This run uses the IHP SG13G2 PDK with a modified .lib file. The gates' delay, capacitance and power values were changed, so the results differ from those of the original IHP SG13G2. The other PDK files (.lef, .gds, wire RC) are unchanged.

--- src/rtl/sequential_detector_pkg.sv ---
// Shared types, default pattern and the KMP-style next-state function
// for the serial pattern detector.
package seq_det_pkg;

    localparam int         MAX_PAT_LEN = 16;
    localparam int         DEF_PAT_LEN = 4;
    localparam logic [3:0] DEF_PATTERN = 4'b1011;
    localparam int         STATE_W     = $clog2(DEF_PAT_LEN + 1);

    // Names for the default 4-bit pattern; the encoding is the match length k.
    typedef enum logic [STATE_W-1:0] {
        IDLE     = STATE_W'(0),
        S0       = STATE_W'(1),
        S1       = STATE_W'(2),
        S2       = STATE_W'(3),
        DETECTED = STATE_W'(4)
    } state_e;

    // Next match length from match length k after seeing bit b.
    // Pattern bit i (i=0 is the first bit received) lives at pattern[len-1-i].
    // A full match without overlap restarts exactly like IDLE.
    function automatic int next_state(input int k, input logic b,
                                      input logic [MAX_PAT_LEN-1:0] pattern,
                                      input int len, input bit overlap);
        int                   ke;
        int                   res;
        bit                   ok;
        logic [MAX_PAT_LEN:0] s;
        res = 0;
        s   = '0;
        if (k <= len) begin
            ke = (k == len && !overlap) ? 0 : k;
            if (ke < len && b == pattern[len-1-ke]) begin
                res = ke + 1;
            end else begin
                // s = matched prefix followed by b; keep the longest proper
                // suffix of s that is also a prefix of the pattern.
                for (int i = 0; i < ke; i++) s[i] = pattern[len-1-i];
                s[ke] = b;
                for (int l = 1; l <= ke && l <= len; l++) begin
                    ok = 1'b1;
                    for (int j = 0; j < l; j++)
                        if (s[ke+1-l+j] != pattern[len-1-j]) ok = 1'b0;
                    if (ok) res = l;
                end
            end
        end
        return res;
    endfunction

endpackage

--- src/rtl/sequential_detector_if.sv ---
// Serial data in / detection flag out between source and detector.
interface sequential_detector_if;
    logic data_in;
    logic detection_out;

    modport master (output data_in, input  detection_out);
    modport slave  (input  data_in, output detection_out);
endinterface

--- src/rtl/sequential_detector_next_table.sv ---
// Elaborated next-state lookup: every (state, bit) entry is a constant
// produced by next_state(), so the hardware is a small mux of constants.
module seq_det_next_table
    import seq_det_pkg::*;
#(
    parameter int               PAT_LEN = DEF_PAT_LEN,
    parameter logic [PAT_LEN-1:0] PATTERN = DEF_PATTERN,
    parameter bit               OVERLAP = 1'b1,
    parameter int               SW      = $clog2(PAT_LEN + 1)
) (
    input  logic [SW-1:0] state_i,
    input  logic          b_i,
    output logic [SW-1:0] next_o
);

    logic [PAT_LEN:0][1:0][SW-1:0] tbl;

    for (genvar k = 0; k <= PAT_LEN; k++) begin : g_k
        for (genvar bb = 0; bb < 2; bb++) begin : g_b
            localparam int N = next_state(k, 1'(bb), MAX_PAT_LEN'(PATTERN),
                                          PAT_LEN, OVERLAP);
            assign tbl[k][bb] = SW'(N);
        end
    end

    // Encodings above PAT_LEN are unreachable; send them back to IDLE.
    always_comb begin
        next_o = '0;
        if (state_i <= SW'(PAT_LEN)) next_o = tbl[state_i][b_i];
    end

endmodule

--- src/rtl/sequential_detector.sv ---
// Moore serial pattern detector: match-length state register plus a
// registered DETECTED flag.
module sequential_detector
    import seq_det_pkg::*;
#(
    parameter int                 PAT_LEN = DEF_PAT_LEN,
    parameter logic [PAT_LEN-1:0] PATTERN = DEF_PATTERN,
    parameter bit                 OVERLAP = 1'b1
) (
    input  logic                  clk,
    input  logic                  reset,
    sequential_detector_if.slave  bus
);

    localparam int SW = $clog2(PAT_LEN + 1);

    logic [SW-1:0] state_q, state_d;
    logic          det_q, det_d;

    seq_det_next_table #(
        .PAT_LEN (PAT_LEN),
        .PATTERN (PATTERN),
        .OVERLAP (OVERLAP),
        .SW      (SW)
    ) u_tbl (
        .state_i (state_q),
        .b_i     (bus.data_in),
        .next_o  (state_d)
    );

    // Flag follows the next state so the output is a flop, not decode logic.
    always_comb begin
        det_d = (state_d == SW'(PAT_LEN));
    end

    // State and output registers; reset drops any partial match at once.
    always_ff @(posedge clk or negedge reset) begin
        if (!reset) begin
            state_q <= '0;
            det_q   <= 1'b0;
        end else begin
            state_q <= state_d;
            det_q   <= det_d;
        end
    end

    assign bus.detection_out = det_q;

endmodule

--- src/flat_wrapper.sv ---
// flat-port wrapper written by rule: the top's interface ports become plain ports
module sequential_detector_flat import seq_det_pkg::*;
#(
    parameter int                 PAT_LEN = DEF_PAT_LEN,
    parameter logic [PAT_LEN-1:0] PATTERN = DEF_PATTERN,
    parameter bit                 OVERLAP = 1'b1
)
  (clk, reset, bus_data_in, bus_detection_out);
  sequential_detector_if bus_i ();
  input  logic clk;
  input  logic reset;
  input wire logic [$bits(bus_i.data_in)-1:0] bus_data_in;
  output wire logic [$bits(bus_i.detection_out)-1:0] bus_detection_out;
  assign bus_i.data_in = bus_data_in;
  assign bus_detection_out = bus_i.detection_out;
  sequential_detector #(.PAT_LEN(PAT_LEN), .PATTERN(PATTERN), .OVERLAP(OVERLAP)) u_core (.clk(clk), .reset(reset), .bus(bus_i));
endmodule
--- config.mk ---
export PLATFORM = ihp-sg13g2
export DESIGN_NAME = sequential_detector_flat
export DESIGN_NICKNAME = d
export VERILOG_FILES = /design/src/rtl/sequential_detector_pkg.sv /design/src/rtl/sequential_detector_if.sv /design/src/rtl/sequential_detector_next_table.sv /design/src/rtl/sequential_detector.sv /design/src/flat_wrapper.sv
export SDC_FILE = /design/constraint.sdc
export NUM_CORES = 1
export LEC_CHECK = 0
export BUFFER_PORTS_ARGS = -buffer_cell sg13g2_buf_1
export CAP_MARGIN = 10
export CORE_AREA = 18 18 81 84
export CTS_CLUSTER_SIZE = 4
export DETAILED_ROUTE_END_ITERATION = 10
export DIE_AREA = 0 0 99 102
export LIB_FILES = /design/modified/sg13g2_stdcell_typ_1p20V_25C.lib
export PLACE_DENSITY = 0.3
export SLEW_MARGIN = 20
export SYNTH_ARGS = -nofsm -noshare
export SYNTH_HDL_FRONTEND = slang
export SYNTH_SLANG_ARGS = --single-unit
--- constraint.sdc ---
create_clock -name clk -period 2 [get_ports clk]
set_clock_uncertainty 0.1 [all_clocks]
set_input_delay 0.4 -clock clk [delete_from_list [all_inputs] [get_ports clk]]
set_output_delay 0.4 -clock clk [all_outputs]
set_load 0.02 [all_outputs]
--- ihp-sg13g2_excerpts/config.mk ---
# From ihp-sg13g2/config.mk (excerpt)
# A value set with ?= is a default, which the design's own settings replace.
export DONT_USE_CELLS += \
sg13g2_lgcp_1 \
sg13g2_sighold \
sg13g2_slgcp_1 \
sg13g2_dfrbp_2
export MIN_ROUTING_LAYER    ?= Metal2
export MAX_ROUTING_LAYER    ?= Metal5
--- ihp-sg13g2_excerpts/tech.lef ---
# From ihp-sg13g2/lef/sg13g2_tech.lef (excerpt)
LAYER Metal2
  TYPE ROUTING ;
  DIRECTION VERTICAL ;
  PITCH 0.48 ;
  WIDTH 0.20 ;
END Metal2
LAYER Metal3
  TYPE ROUTING ;
  DIRECTION HORIZONTAL ;
  PITCH 0.42 ;
  WIDTH 0.20 ;
END Metal3
LAYER Metal4
  TYPE ROUTING ;
  DIRECTION VERTICAL ;
  PITCH 0.48 ;
  WIDTH 0.20 ;
END Metal4
LAYER Metal5
  TYPE ROUTING ;
  DIRECTION HORIZONTAL ;
  PITCH 0.42 ;
  WIDTH 0.20 ;
END Metal5
# From ihp-sg13g2/lef/sg13g2_stdcell.lef (excerpt)
SITE CoreSite
  CLASS CORE ;
  SIZE 0.48 BY 3.78 ;
END CoreSite
--- ihp-sg13g2_excerpts/setRC.tcl ---
# From ihp-sg13g2/setRC.tcl (excerpt)
# kohm/um and pF/um, for estimates until the routed wires are extracted.
set_layer_rc -layer Metal2 -resistance 2.53519E-03 -capacitance 1.69121E-04
set_layer_rc -layer Metal3 -resistance 1.54329E-03 -capacitance 1.82832E-04
set_layer_rc -layer Metal4 -resistance 6.31424E-04 -capacitance 1.66454E-04
set_layer_rc -layer Metal5 -resistance 6.84051E-04 -capacitance 8.57431E-05
set_wire_rc -signal -resistance 2.07259E-03 -capacitance 1.73072E-04
set_wire_rc -clock -resistance 2.48603E-03 -capacitance 1.44812E-04
--- ihp-sg13g2_excerpts/modified/cells.lib ---
/* modified .lib (not the original values) */
/* Excerpt of the modified library that the flow read. Cells: for some kinds of gate, the type with
   the most total area after synthesis of the first run. Some cells of the worst setup path after
   synthesis of the first run are included. Delay tables are given for some arcs of that path, cut
   to the rows and columns near its slews and loads. Further tables are examples, with their first
   few index points only. Other cells, attributes and tables are omitted. */
/* /design/modified/sg13g2_stdcell_typ_1p20V_25C.lib (modified) */
library (sg13g2_stdcell_typ_1p20V_25C) {
  delay_model : table_lookup;
  capacitive_load_unit (1,pf);
  leakage_power_unit : "1pW";
  time_unit : "1ns";
  voltage_unit : "1V";
  nom_voltage : 1.2;
  power_lut_template (POWER_7x7ds1) {
    variable_1 : input_transition_time;
    variable_2 : total_output_net_capacitance;
  }
  lu_table_template (TIMING_DELAY_7x7ds1) {
    variable_1 : input_net_transition;
    variable_2 : total_output_net_capacitance;
  }
  power_lut_template (passive_POWER_7x1ds1) {
    variable_1 : input_transition_time;
  }
  cell (sg13g2_a21o_1) {
    area : 12.7008;
    cell_leakage_power : 267.52;
    pin (X) {
      direction : "output";
      function : "((A1*A2)+B1)";
      timing () {
        related_pin : "A1";
        timing_sense : positive_unate;
        timing_type : combinational;
        cell_rise (TIMING_DELAY_7x7ds1) {
          index_1 ("0.0186, 0.0966");
          index_2 ("0.001, 0.0234");
          values ( \
            "0.0734995, 0.137829", \
            "0.106145, 0.170588" \
          );
        }
      }
      internal_power () {
        related_pin : "B1";
        rise_power (POWER_7x7ds1) {
          index_1 ("0.0186, 0.0966, 0.174");
          index_2 ("0.001, 0.0234");
          values ( \
            "0.00773791, 0.00825313", \
            "0.00729711, 0.00773437", \
            "0.00730588, 0.00759708" \
          );
        }
      }
    }
    pin (A1) {
      direction : "input";
      capacitance : 0.00277193;
      rise_capacitance : 0.00276418;
      fall_capacitance : 0.00277969;
    }
    pin (A2) {
      direction : "input";
      capacitance : 0.00286349;
      rise_capacitance : 0.00290842;
      fall_capacitance : 0.00281855;
    }
    pin (B1) {
      direction : "input";
      capacitance : 0.00268426;
      rise_capacitance : 0.00274988;
      fall_capacitance : 0.00261866;
    }
  }
  cell (sg13g2_and2_1) {
    area : 9.072;
    cell_leakage_power : 206.415;
    pin (X) {
      direction : "output";
      function : "(A*B)";
      timing () {
        related_pin : "A";
        timing_sense : positive_unate;
        timing_type : combinational;
        cell_rise (TIMING_DELAY_7x7ds1) {
          index_1 ("0.0186, 0.0966, 0.174");
          index_2 ("0.001, 0.0234, 0.039");
          values ( \
            "0.0914905, 0.186413, 0.246723", \
            "0.135912, 0.232178, 0.292383", \
            "0.165063, 0.262469, 0.322986" \
          );
        }
      }
    }
    pin (A) {
      direction : "input";
      capacitance : 0.00226288;
      rise_capacitance : 0.00226449;
      fall_capacitance : 0.00226126;
    }
    pin (B) {
      direction : "input";
      capacitance : 0.00225715;
      rise_capacitance : 0.00230465;
      fall_capacitance : 0.00220964;
    }
  }
  cell (sg13g2_dfrbpq_1) {
    area : 48.9888;
    cell_leakage_power : 842.351;
    pin (Q) {
      direction : "output";
      function : "IQ";
      timing () {
        related_pin : "CLK";
        timing_sense : non_unate;
        timing_type : rising_edge;
        cell_rise (TIMING_DELAY_7x7ds1) {
          index_1 ("0.0186, 0.0966");
          index_2 ("0.001, 0.0234");
          values ( \
            "0.237594, 0.336765", \
            "0.294702, 0.394747" \
          );
        }
      }
    }
    pin (CLK) {
      direction : "input";
      capacitance : 0.00276968;
      rise_capacitance : 0.00296935;
      fall_capacitance : 0.00253673;
      internal_power () {
        rise_power (passive_POWER_7x1ds1) {
          index_1 ("0.0186, 0.0966");
          values ( \
            "0.0134771, 0.0130058" \
          );
        }
      }
    }
    pin (D) {
      direction : "input";
      capacitance : 0.00141962;
      rise_capacitance : 0.00140953;
      fall_capacitance : 0.00142972;
    }
    pin (RESET_B) {
      direction : "input";
      capacitance : 0.00508666;
      rise_capacitance : 0.00509659;
      fall_capacitance : 0.00507838;
    }
    ff (IQ,IQN) {
      clear : "RESET_B'";
      clocked_on : "CLK";
      next_state : "D";
    }
  }
  cell (sg13g2_inv_1) {
    area : 5.4432;
    cell_leakage_power : 76.8639;
    pin (Y) {
      direction : "output";
      function : "!(A)";
      timing () {
        related_pin : "A";
        timing_sense : negative_unate;
        timing_type : combinational;
        cell_rise (TIMING_DELAY_7x7ds1) {
          index_1 ("0.0186, 0.0966");
          index_2 ("0.001, 0.0234");
          values ( \
            "0.0195365, 0.0806521", \
            "0.0378417, 0.12101" \
          );
        }
      }
    }
    pin (A) {
      direction : "input";
      capacitance : 0.0029248;
      rise_capacitance : 0.00297758;
      fall_capacitance : 0.00287202;
    }
  }
  cell (sg13g2_nand2_2) {
    area : 10.8864;
    cell_leakage_power : 346.885;
    pin (Y) {
      direction : "output";
      function : "!(A*B)";
      timing () {
        related_pin : "A";
        timing_sense : negative_unate;
        timing_type : combinational;
        cell_rise (TIMING_DELAY_7x7ds1) {
          index_1 ("0.0186, 0.0966, 0.174");
          index_2 ("0.001, 0.0468, 0.078");
          values ( \
            "0.0263738, 0.111834, 0.167785", \
            "0.0502738, 0.166864, 0.224757", \
            "0.0618217, 0.210222, 0.274967" \
          );
        }
      }
    }
    pin (A) {
      direction : "input";
      capacitance : 0.00441738;
      rise_capacitance : 0.00449053;
      fall_capacitance : 0.00434423;
    }
    pin (B) {
      direction : "input";
      capacitance : 0.00451337;
      rise_capacitance : 0.00470232;
      fall_capacitance : 0.00432442;
    }
  }
  cell (sg13g2_nor3_1) {
    area : 9.072;
    cell_leakage_power : 139.774;
    pin (Y) {
      direction : "output";
      function : "!(A+B+C)";
      internal_power () {
        related_pin : "C";
        rise_power (POWER_7x7ds1) {
          index_1 ("0.0186, 0.0966, 0.174");
          index_2 ("0.001, 0.0234, 0.039");
          values ( \
            "0.00320484, 0.00355737, 0.00355043", \
            "0.00305919, 0.00332591, 0.00334218", \
            "0.00318625, 0.00326575, 0.00328264" \
          );
        }
      }
    }
    pin (A) {
      direction : "input";
      capacitance : 0.002469;
      rise_capacitance : 0.00243551;
      fall_capacitance : 0.00250249;
    }
    pin (B) {
      direction : "input";
      capacitance : 0.00247825;
      rise_capacitance : 0.00247037;
      fall_capacitance : 0.00248614;
    }
    pin (C) {
      direction : "input";
      capacitance : 0.00237698;
      rise_capacitance : 0.00244047;
      fall_capacitance : 0.0023135;
    }
  }
  cell (sg13g2_nor4_2) {
    area : 21.7728;
    pin (Y) {
      direction : "output";
      function : "!(A+B+C+D)";
      timing () {
        related_pin : "A";
        timing_sense : negative_unate;
        timing_type : combinational;
        cell_rise (TIMING_DELAY_7x7ds1) {
          index_1 ("0.0186, 0.0966");
          index_2 ("0.001, 0.0468");
          values ( \
            "0.159022, 0.552143", \
            "0.195424, 0.589332" \
          );
        }
      }
    }
    pin (A) {
      direction : "input";
      capacitance : 0.00472228;
      rise_capacitance : 0.00466773;
      fall_capacitance : 0.00477683;
    }
    pin (B) {
      direction : "input";
      capacitance : 0.00468807;
      rise_capacitance : 0.00467384;
      fall_capacitance : 0.00470229;
    }
    pin (C) {
      direction : "input";
      capacitance : 0.00465109;
      rise_capacitance : 0.00467412;
      fall_capacitance : 0.00462806;
    }
    pin (D) {
      direction : "input";
      capacitance : 0.00453786;
      rise_capacitance : 0.00468932;
      fall_capacitance : 0.00438639;
    }
  }
  cell (sg13g2_o21ai_1) {
    area : 9.072;
    cell_leakage_power : 169.698;
    pin (Y) {
      direction : "output";
      function : "!((A1+A2)*B1)";
      timing () {
        related_pin : "A1";
        timing_sense : negative_unate;
        timing_type : combinational;
        cell_rise (TIMING_DELAY_7x7ds1) {
          index_1 ("0.0186, 0.0966, 0.174");
          index_2 ("0.001, 0.0234, 0.039");
          values ( \
            "0.0922413, 0.308605, 0.456758", \
            "0.131581, 0.353324, 0.501867", \
            "0.15716, 0.391596, 0.540683" \
          );
        }
      }
    }
    pin (A1) {
      direction : "input";
      capacitance : 0.00384357;
      rise_capacitance : 0.00394917;
      fall_capacitance : 0.00373797;
    }
    pin (A2) {
      direction : "input";
      capacitance : 0.00380828;
      rise_capacitance : 0.0040214;
      fall_capacitance : 0.00359517;
    }
    pin (B1) {
      direction : "input";
      capacitance : 0.00365898;
      rise_capacitance : 0.00376157;
      fall_capacitance : 0.00355639;
    }
  }
  cell (sg13g2_or3_1) {
    area : 12.7008;
    cell_leakage_power : 168.254;
    pin (X) {
      direction : "output";
      function : "(A+B+C)";
      timing () {
        related_pin : "A";
        timing_sense : positive_unate;
        timing_type : combinational;
        cell_rise (TIMING_DELAY_7x7ds1) {
          index_1 ("0.0186, 0.0966, 0.174");
          index_2 ("0.001, 0.0234");
          values ( \
            "0.090379, 0.185076", \
            "0.147619, 0.242868", \
            "0.186535, 0.283312" \
          );
        }
      }
    }
    pin (A) {
      direction : "input";
      capacitance : 0.00306119;
      rise_capacitance : 0.00307368;
      fall_capacitance : 0.00304872;
    }
    pin (B) {
      direction : "input";
      capacitance : 0.0029826;
      rise_capacitance : 0.00302597;
      fall_capacitance : 0.00293924;
    }
    pin (C) {
      direction : "input";
      capacitance : 0.00283563;
      rise_capacitance : 0.00294928;
      fall_capacitance : 0.002722;
    }
  }
}
The following results are with the modified .lib, not the original.
Use of the excerpt's cells after synthesis of the first run:

Cells by type
* dfrbpq_1: count 3, area of all instances 147.0 um^2
* nor3_1: count 3, area of all instances 27.2 um^2
* nor4_2: count 1, area of all instances 21.8 um^2
* a21o_1: count 1, area of all instances 12.7 um^2
* or3_1: count 1, area of all instances 12.7 um^2
* inv_1: count 2, area of all instances 10.9 um^2
* nand2_2: count 1, area of all instances 10.9 um^2
* and2_1: count 1, area of all instances 9.1 um^2
* o21ai_1: count 1, area of all instances 9.1 um^2
* total: count 14, area of all instances 261.3 um^2

Worst setup path after synthesis of the first run, arc by arc:

OpenSTA, ideal clock, no wires.

* path type: in2reg
* arrival at the input port: 0.4000 ns

Arc by arc
* nor4_2: timing arc A -> Y, edge in and out fall -> rise, input transition 0.0000 ns, load capacitance 0.0031 pF, cell delay 0.1681 ns
* or3_1: timing arc A -> X, edge in and out rise -> rise, input transition 0.1339 ns, load capacitance 0.0014 pF, cell delay 0.1682 ns

* arrival: 0.7363 ns
* required time: 1.7186 ns
* setup slack: 0.9823 ns

The following results are with the modified .lib, not the original.
==> results of run 1 <==
-- per-stage QoR --
| step | util | worst slack, ns | cells |
|---|---|---|---|
| 2_1_floorplan | - | 0.982 | 14 |
| 6_report | 0.0787 | 0.824 | 21 |
| 3_5_place_dp | 0.0706 | 0.818 | 17 |
| 4_1_cts | 0.0787 | 0.812 | 21 |
| 5_1_grt | 0.0787 | 0.767 | 21 |
| 3_3_place_gp | 0.0706 | 0.802 | 17 |
-- layer usage --
metal / vias up / routed length, µm
Metal5: - / 0
Metal3: 0 / 332
Metal1: 64 / -
Metal4: 0 / 0
Metal2: 54 / 151
-- state kept, by name, summed over array words and instances (netlist names) --
| name | cells |
|---|---|
| u_core.state_q | 2 |
| u_core.bus.detection_out | 1 |
-- kinds of logic (layout without fill, tap and decap cells) --
group                  after synthesis  count (layout)  synth area share
AOI/OAI and AO/OA                    2               2            0.0833
and+or+nand+nor                      7               7             0.313
DFF                                  3               3             0.563
buffers and inverters                2               9            0.0417
-- report_power, final --
group          internal [mW]  switching, mW
Sequential             0.106        0.00409
Clock                 0.0521         0.0195
Combinational        0.00569        0.00455
-- cell type report --
type,count,area [µm²],share of cell area
clock buffers,3,27.2,0.0862
clock inverters,1,5.44,0.0172
inverters,2,10.9,0.0345
multi-input cells,9,103,0.328
flip-flops and latches,3,147,0.466
repair buffers,3,21.8,0.0690
-- worst paths after layout --
| check | slack, ns | start | to | depth (start not counted) |
|---|---|---|---|---|
| worst max-delay path | 0.82 | u_core.bus.detection_out$_DFF_PN0_ | bus_detection_out | 1 |
| worst min-delay path | 0.40 | u_core.state_q[0]$_DFF_PN0_ | u_core.bus.detection_out$_DFF_PN0_ | 2 |
| worst max register to register | 0.96 | u_core.state_q[1]$_DFF_PN0_ | u_core.state_q[1]$_DFF_PN0_ | 3 |
| worst min register to register | 0.40 | u_core.state_q[0]$_DFF_PN0_ | u_core.bus.detection_out$_DFF_PN0_ | 2 |
| max in group asynchronous | 1.32 | reset | u_core.state_q[1]$_DFF_PN0_ | 1 |
| min in group asynchronous | 0.44 | reset | u_core.bus.detection_out$_DFF_PN0_ | 1 |
-- cells in the final DEF, fill, tap and decap left out --
cell      n
nor4_2    1
inv_1     3
and2_1    1
buf_2     3
dfrbpq_1  3
o21ai_1   1
or3_1     1
a21o_1    1
nand2_2   1
nor3_1    3
buf_1     3
-- worst register-to-register path, stage by stage (launching register included) --
cell	delay, ns
dfrbpq_1	0.35
nand2_2	0.11
nor3_1	0.14
or3_1	0.16
==> key figures, run 1 <==
Floorplan
  – Die Width: 99 µm
  – Tapcells: 0
  – Site Rows: 17
  – Area of the core: 0.00401 mm²
  – Die Ht: 102 µm
  – Die area: 0.0101 mm²
  – Ports: 4
  – Initial core utilization: 0.0652

Global route
  – Metal4 usage: 0
  – Grt Metal2 use: 0.0113
  – GR Overflow Total: 0
  – Metal3 Use GR: 0.0227
  – First-pass GRT wire length: 741 µm
  – Largest net degree at the start of global routing: 7
  – All-Layer GR Usage: 0.00887
  – Gr busiest metal: Metal3
  – Vias in the first global route: 124
  – Initial antenna violation count: 0

Synthesis
  – Post-synth top area share: 0.563
  – Synthesized flop and latch total: 3
  – Commonest cells in the netlist: dfrbpq_1, nor3_1, inv_1
  – Top FF cell, synth: dfrbpq_1
  – Synth top area cells: dfrbpq_1, nor3_1, nor4_2
  – Yosys top cell by area: dfrbpq_1
  – Sequential element share of the synthesized area: 0.563
  – Syn_area_per_cell: 18.7 µm²
  – Ys Warns: 1
  – Distinct cells, synth: 9
  – Synthesized instance count: 14
  – Area of the mapped netlist: 261 µm²
  – Syn nets: 17

CTS
  – CTS sink count: 3
  – Hold-fix buffers, CTS: 0
  – Setup Fix Bufs, Post-CTS: 0
  – Max H-tree Level: 1
  – Root cell of the clock tree: buf_2
  – Clk slew on worst S/H paths: 0.03 ns
  – CTS Buf Count: 3
  – Clock Path Buffers: 2
  – Worst skew pair latency: 0.15 ns
  – CTS tree: built
  – Number of gates resized after CTS: 0

Power and ir drop
  – Total power: 192 µW
  – Leak: 536 nW
  – Pwr/cell area: 609 mW/mm²
  – Peak VDD IR: 1.71 mV

Timing
  – Max Freq: 851 MHz
  – Relative slew slack: 0.937
  – Slew @ Worst Pin: 0.158 ns
  – Total negative slack: 0 ns
  – Final setup vio count: 0
  – Hold Fails Final Rpt: 0
  – Worst hold slack: 0.396 ns
  – Final worst path period share: 0.588
  – Min cycle time layout: 1.18 ns
  – RSZ-0062 raised after global routing: no
  – Final slew viol count: 0
  – Max-fanout violation count: 0

Finish
  – Synth-to-layout area growth: 20.8%
  – Fin area: 316 µm²
  – Fin nets: 25
  – Fraction of final layout cells sized beyond drive strength 1: 0.238
  – Ant diodes: 0
  – Fillers: 309

Worst setup path
  – Crit-path leading delay family: flip-flops
  – CP Cell Sequence: buf_1
  – Buffers plus inverters on the worst setup path: 1
  – Crit-path max cell delay: 0.34 ns
  – Arr. time, crit path: 0.68 ns
  – CP startpoint kind: flop
  – Crit-path max FO: 6
  – Worst endpoint required time: 1.50 ns
  – CP max-delay cell: dfrbpq_1
  – Critical path class: reg -> out
  – CP Capture Type: primary output

Run
  – Max-Cap Viols: 0

Drt
  – Vias per inst: 5.62
  – Vias: 118
  – First-pass DRT Iterations: 2
  – Post-DRT Antenna Nets: 0
  – Starting DRT DRC Count: 12
  – # DRC: 0
  – Wirelength per Cell: 23.0 µm
  – Final WL: 483 µm

Placed design
  – Dpl cell area: 283 µm²
  – Port Buffers: 3
  – RD Place Congestion: 0.452

Outcome
  – Status: completed

Worst hold path
  – Worst min-delay path category: reg -> reg
No activity file was read; power rests on OpenSTA's default activity.
==> inputs of run 2 (changes only) <==
==> constraint.sdc (replaced) <==
create_clock -name clk -period 0.94 [get_ports clk]
set_clock_uncertainty 0.1 [all_clocks]
set_input_delay 0.188 -clock clk [delete_from_list [all_inputs] [get_ports clk]]
set_output_delay 0.188 -clock clk [all_outputs]
set_load 0.02 [all_outputs]
The following results are with the modified .lib, not the original.
==> run 2 against run 1 <==
The run now ends with negative setup slack unresolved. Global-route usage is 0.13 points higher. Highest routed layer unchanged. Final cell count grew 43%. First-iteration DRC count shrank 8.3%. Clock-buffer cell count is the same. Non-clock buffer count is 9 higher. Critical path type is now reg -> reg. Flip-flop and latch count is the same. Worst setup slack got worse by 0.85 ns. Die area unchanged.
==> key figures, run 2 (synthesis gave the netlist of run 1 again) <==
Drt
  – Final WL: 575 µm (+19%)
  – Wirelength per Cell: 19.2 µm (-17%)
  – # DRC: 0 (unchanged)
  – Starting DRT DRC Count: 11 (-1)
  – DR WL Metal4: 0 µm (unchanged)
  – Vias: 143 (+21%)
  – Post-DRT Antenna Nets: 0 (unchanged)
  – First-pass DRT Iterations: 2 (unchanged)
  – WL Metal2: 266 µm (+76%)
  – Max layer used: Metal3
  – Metal3 WL post-DR: 308 µm (-7.2%)
  – Vias per inst: 4.77 (-15%)

Power and ir drop
  – Pwr/cell area: 1020 mW/mm² (+68%)
  – Switch Pwr: 65.7 µW (+130%)
  – Leak: 518 nW (-3.5%)
  – Sw Share: 0.150 (+0.00369)
  – Comb power frac: 0.111 (+0.058)
  – Internal power: 372 µW (+130%)
  – Peak VDD IR: 10.3 mV (+510%)
  – Clock network power share: 0.348 (-0.027)
  – Sequential share of power: 0.542 (-0.030)

Timing
  – Hold Fails Final Rpt: 0 (unchanged)
  – Max Freq: 1040 MHz
  – Final setup vio count: 3 (+3)
  – Relative slew slack: 0.942 (+0.00514)
  – Final worst path period share: 1.02
  – Min cycle time layout: 0.961 ns
  – Slew @ Worst Pin: 0.145 ns (-0.0129 ns)
  – Final worst slack: -0.0207 ns (-0.845 ns)
  – RSZ-0062 raised after global routing: yes
  – Max-fanout violation count: 0 (unchanged)
  – Final slew viol count: 0 (unchanged)

Finish
  – Number of flip-flops in the largest register: 2 (unchanged)
  – Fin util: 0.107 (+0.0281)
  – Fillers: 312 (+0.97%)
  – Final Non-Filler Cells: 30 (+43%)
  – Fraction of final layout cells sized beyond drive strength 1: 0.467 (+0.229)
  – Register name with the most flops: u_core.state_q
  – Fin nets: 34 (+36%)
  – Multi-input gate area: 125 µm² (+21%)
  – Synth-to-layout area growth: 63.9%
  – Ant diodes: 0 (unchanged)
  – Most frequent cells in the layout: buf_1, buf_2, inv_1, nor3_2, dfrbpq_2
  – Reg area: 152 µm² (+3.7%)
  – Most common cell after layout, fill and taps aside: buf_1

Worst hold path
  – Worst min-delay path category: in -> async

Floorplan
  – Area of the core: 0.00401 mm² (unchanged)
  – Die Width: 99 µm (unchanged)
  – Tapcells: 0 (unchanged)
  – Die Ht: 102 µm (unchanged)
  – Ports: 4 (unchanged)
  – Die area: 0.0101 mm² (unchanged)
  – Initial core utilization: 0.0652 (unchanged)
  – Site Rows: 17 (unchanged)

CTS
  – Root cell of the clock tree: buf_2
  – Clock Path Buffers: 2 (unchanged)
  – Max H-tree Level: 1 (unchanged)
  – Clk slew on worst S/H paths: 0.03 ns (about the same)
  – CTS sink count: 3 (unchanged)
  – CTS tree: built
  – CTS Buf Count: 3 (unchanged)
  – Worst skew pair latency: 0.15 ns (about the same)

Placed design
  – DP Cell Count: 23 (+6)
  – Port Buffers: 3 (unchanged)
  – RD Place Congestion: 0.450 (-0.27%)

Worst setup path
  – CP max-delay cell: dfrbpq_2
  – R2R Path End: u_core.state_q[1]$_DFF_PN0_
  – Critical path class: reg -> reg
  – Worst endpoint required time: 0.81 ns (-0.69 ns)
  – Crit Reg-Reg Startpoint: u_core.state_q[0]$_DFF_PN0_
  – CP startpoint kind: flop
  – CP Cell Sequence: inv_1 > nor3_2 > or3_1
  – Arr. time, crit path: 0.83 ns (+0.15 ns)
  – Crit-path max FO: 5 (-1)
  – R2R cell count: 3 (unchanged)
  – Crit-path max cell delay: 0.32 ns (-0.02 ns)
  – CP Capture Type: flop
  – Reg2reg setup slack: -0.02 ns (-0.98 ns)

Outcome
  – Violated checks: negative setup slack
  – Status: finished, violations left

Global route
  – Largest net degree at the start of global routing: 6 (-1)
  – GR Overflow Total: 0 (unchanged)
  – First-pass GRT wire length: 928 µm (+25%)
  – All-Layer GR Usage: 0.0101 (+0.00125)
  – Vias in the first global route: 164 (+32%)
  – Initial antenna violation count: 0 (unchanged)

Run
  – Max-Cap Viols: 0 (unchanged)
==> run 2: cell types whose count changed in the layout (fill, tap and decap cells not counted) <==
cell	delta
dfrbpq_1	-3
nor3_2	+3
dfrbpq_2	+3
buf_2	+2
buf_8	+1
nor3_1	-3
buf_1	+6
==> run 2: how the worst max path moves through the flow <==
stage	slack, ns	from	endpoint	cells past startpoint
2_1_floorplan	0.005	u_core.bus.detection_out$_DFF_PN0_	u_core.state_q[1]$_DFF_PN0_	3
3_3_place_gp	-0.06	u_core.state_q[0]$_DFF_PN0_	u_core.state_q[1]$_DFF_PN0_	3
3_5_place_dp	-0.05	u_core.state_q[0]$_DFF_PN0_	u_core.state_q[1]$_DFF_PN0_	3
4_1_cts	-0.008	u_core.bus.detection_out$_DFF_PN0_	bus_detection_out	2
5_1_grt	-0.09	u_core.state_q[0]$_DFF_PN0_	u_core.state_q[1]$_DFF_PN0_	3
6_report	-0.02	u_core.state_q[0]$_DFF_PN0_	u_core.state_q[1]$_DFF_PN0_	3
==> run 2: repair_timing <==
action	in CTS	in global routing
pin swaps	3	4
endpoints found under the hold margin	0	0
setup buffers	2	1
gates resized for setup	8	1
setup endpoints to repair	3	4
hold buffers	0	0
==> run 2: through the flow <==
step / hold slack [ns] / total power, mW / TNS (ns) / cell area (µm²) / setup slack, ns
4_1_cts: 0.234 / 0.438 / -0.0126 / 414 / -0.00756
6_report: 0.239 / 0.438 / -0.0267 / 428 / -0.0207
3_3_place_gp: 0.411 / 0.271 / -0.0679 / 328 / -0.0575
3_5_place_dp: 0.396 / 0.270 / -0.0587 / 328 / -0.0491
2_1_floorplan: 0.211 / 0.248 / 0 / 263 / 0.00501
5_1_grt: 0.239 / 0.455 / -0.197 / 428 / -0.0879
==> run 2: power by group through the flow <==
stage / clock, mW / combinational, mW / sequential [mW]
2_1_floorplan: 0 / 0.0126 / 0.235
3_3_place_gp: 0 / 0.0343 / 0.237
3_5_place_dp: 0 / 0.0340 / 0.236
4_1_cts: 0.155 / 0.0454 / 0.237
5_1_grt: 0.164 / 0.0527 / 0.239
6_report: 0.152 / 0.0484 / 0.237
==> run 2: layout make-up <==
| cell class | count | share of cell area |
|---|---|---|
| timing repair buffer | 12 | 0.250 |
| sequential | 3 | 0.356 |
| clock inverter | 1 | 0.0127 |
| multi-input combinational | 9 | 0.292 |
| inverter | 2 | 0.0254 |
| clock buffer | 3 | 0.0636 |
==> run 2: layer usage <==
layer,vias to the layer above,track usage
Metal5,-,0
Metal4,0,0
Metal3,0,0.0212
Metal2,61,0.0188
Metal1,82,-
==> run 2: worst max-delay path: cells and delay by family, from the launching register on <==
kind	cells	cell delay (ns)
simple gates	2	0.30
buf+inv	1	0.07
flops	1	0.32
==> inputs of run 3 (changes only) <==
==> constraint.sdc (replaced) <==
create_clock -name clk -period 1.2 [get_ports clk]
set_clock_uncertainty 0.1 [all_clocks]
set_input_delay 0.24 -clock clk [delete_from_list [all_inputs] [get_ports clk]]
set_output_delay 0.24 -clock clk [all_outputs]
set_load 0.02 [all_outputs]
The following results are with the modified .lib, not the original.
==> run 3 against run 2 <==
The flow now finishes without violations. Fmax is 7.5% lower. Final area down 26%. Via count shrank 19%. Sequential power is 23% lower. Critical endpoint unchanged. Largest cell class unchanged.
==> key figures, run 3 (synthesis gave the netlist of run 1 again) <==
Global route
  – Initial antenna violation count: 0 (unchanged)
  – GR Overflow Total: 0 (unchanged)
  – All-Layer GR Usage: 0.00939 (-0.000730)
  – First-pass GRT wire length: 770 µm (-17%)
  – Vias in the first global route: 121 (-26%)
  – Largest net degree at the start of global routing: 7 (+1)

Floorplan
  – Die Width: 99 µm (unchanged)
  – Tapcells: 0 (unchanged)
  – Area of the core: 0.00401 mm² (unchanged)
  – Die area: 0.0101 mm² (unchanged)
  – Site Rows: 17 (unchanged)
  – Initial core utilization: 0.0652 (unchanged)
  – Ports: 4 (unchanged)
  – Die Ht: 102 µm (unchanged)

CTS
  – CTS sink count: 3 (unchanged)
  – Max H-tree Level: 1 (unchanged)
  – CTS tree: built
  – Worst skew pair latency: 0.15 ns (about the same)
  – Root cell of the clock tree: buf_2
  – CTS Buf Count: 3 (unchanged)
  – Clk slew on worst S/H paths: 0.04 ns (about the same)
  – Clock Path Buffers: 2 (unchanged)
  – Setup Fix Bufs, Post-CTS: 0 (-2)
  – Number of gates resized after CTS: 0 (-8)
  – Hold-fix buffers, CTS: 0 (unchanged)

Worst setup path
  – CP startpoint: u_core.state_q[0]$_DFF_PN0_
  – Buffers plus inverters on the worst setup path: 1 (unchanged)
  – CP startpoint kind: flop
  – Critical path class: reg -> reg
  – Crit-path leading delay family: flip-flops
  – CP Capture Type: flop
  – Worst endpoint required time: 1.07 ns (+0.26 ns)
  – Crit-path max cell delay: 0.35 ns (+0.03 ns)
  – Crit-path max FO: 5 (unchanged)
  – Arr. time, crit path: 0.91 ns (+0.08 ns)
  – CP Cell Sequence: inv_1 > nor3_1 > or3_1
  – Crit Reg-Reg Startpoint: u_core.state_q[0]$_DFF_PN0_
  – CP max-delay cell: dfrbpq_1

Drt
  – Metal3 WL post-DR: 338 µm (+9.7%)
  – Final WL: 501 µm (-13%)
  – First-pass DRT Iterations: 2 (unchanged)
  – Post-DRT Antenna Nets: 0 (unchanged)
  – Vias: 116 (-19%)
  – Wirelength per Cell: 23.9 µm (+24%)
  – DR WL Metal4: 0 µm (unchanged)
  – Starting DRT DRC Count: 12 (+1)
  – # DRC: 0 (unchanged)
  – Vias per inst: 5.52 (+16%)
  – WL Metal2: 162 µm (-39%)

Timing
  – Slew @ Worst Pin: 0.154 ns (+0.00919 ns)
  – Hold Fails Final Rpt: 0 (unchanged)
  – Total negative slack: 0 ns (+0.0267 ns)
  – RSZ-0062 raised after global routing: no
  – Max Freq: 963 MHz (-7.5%)
  – Final slew viol count: 0 (unchanged)
  – Max-fanout violation count: 0 (unchanged)
  – Final setup vio count: 0 (-3)
  – Min cycle time layout: 1.04 ns (+0.0780 ns)
  – Final worst path period share: 0.866 (-0.156)
  – Relative slew slack: 0.939 (-0.00367)

Power and ir drop
  – Pwr/cell area: 1020 mW/mm² (-0.22%)
  – Leak: 534 nW (+3.1%)
  – Peak VDD IR: 2.25 mV (-78%)

Finish
  – Register name with the most flops: u_core.state_q
  – Fin area: 316 µm² (-26%)
  – Fin nets: 25 (-26%)
  – Fraction of final layout cells sized beyond drive strength 1: 0.238 (-0.229)
  – Number of flip-flops in the largest register: 2 (unchanged)
  – Fin util: 0.0787 (-0.0281)
  – Fillers: 316 (+1.3%)
  – Ant diodes: 0 (unchanged)
  – Most frequent cells in the layout: inv_1, nor3_1, buf_2, buf_1, dfrbpq_1
  – Multi-input gate area: 103 µm² (-17%)
  – Reg area: 147 µm² (-3.6%)
  – Synth-to-layout area growth: 20.8%

Placed design
  – Post-detail-place hpwl: 367 µm
  – Dpl cell area: 283 µm² (-14%)
  – RD Place Congestion: 0.451 (+0.18%)
  – Port Buffers: 3 (unchanged)

Worst hold path
  – Hold Crit Start: bus_data_in
  – Worst min-delay path category: in -> reg

Run
  – Max-Cap Viols: 0 (unchanged)

Outcome
  – Status: completed
run 3: cell count changes in the layout (fill, tap and decap cells not counted), sizes merged:
cell | before | now
buf | 15 | 6
run 3: tightest hold or removal path, delay by kind of cell:
| kind | cells | cell delay (ns) |
|---|---|---|
| simple gates | 2 | 0.11 |
| buf+inv | 1 | 0.10 |
run 3: layout make-up:
| class | count | area share |
|---|---|---|
| Multi-Input combinational cell | 9 | 0.328 |
| Sequential cell | 3 | 0.466 |
| Timing Repair Buffer | 3 | 0.0690 |
| Clock buffer | 3 | 0.0862 |
| Inverter | 2 | 0.0345 |
| Clock inverter | 1 | 0.0172 |
run 3: final timing paths:
| path | end | cells after the start | slack (ns) |
|---|---|---|---|
| hold reg to reg | u_core.bus.detection_out$_DFF_PN0_ | 1 | 0.39 |
| hold / removal | u_core.bus.detection_out$_DFF_PN0_ | 3 | 0.25 |
| setup reg to reg | u_core.state_q[1]$_DFF_PN0_ | 3 | 0.16 |
| min in group asynchronous | u_core.bus.detection_out$_DFF_PN0_ | 1 | 0.27 |
| setup / recovery | u_core.state_q[1]$_DFF_PN0_ | 3 | 0.16 |
| max in group asynchronous | u_core.state_q[1]$_DFF_PN0_ | 1 | 0.69 |
run 3: power breakdown:
part           internal [mW]  switching [mW]
sequential             0.176         0.00679
clock                 0.0869          0.0348
combinational        0.00949         0.00760
run 3: stage by stage:
stage | hold slack, ns | cells | power (mW) | setup slack (ns)
6_report | 0.245 | 21 | 0.322 | 0.161
5_1_grt | 0.260 | 21 | 0.338 | 0.123
3_5_place_dp | 0.375 | 17 | 0.202 | 0.168
2_1_floorplan | 0.263 | 14 | 0.194 | 0.198
4_1_cts | 0.245 | 21 | 0.326 | 0.171
3_3_place_gp | 0.393 | 17 | 0.203 | 0.161
run 3: metal layers:
metal / global-route usage / vias to the layer above / share of wire
Metal5: 0 / - / 0
Metal4: 0 / 0 / 0
Metal3: 0.0242 / 0 / 0.67
Metal2: 0.0118 / 52 / 0.32
Metal1: - / 64 / -
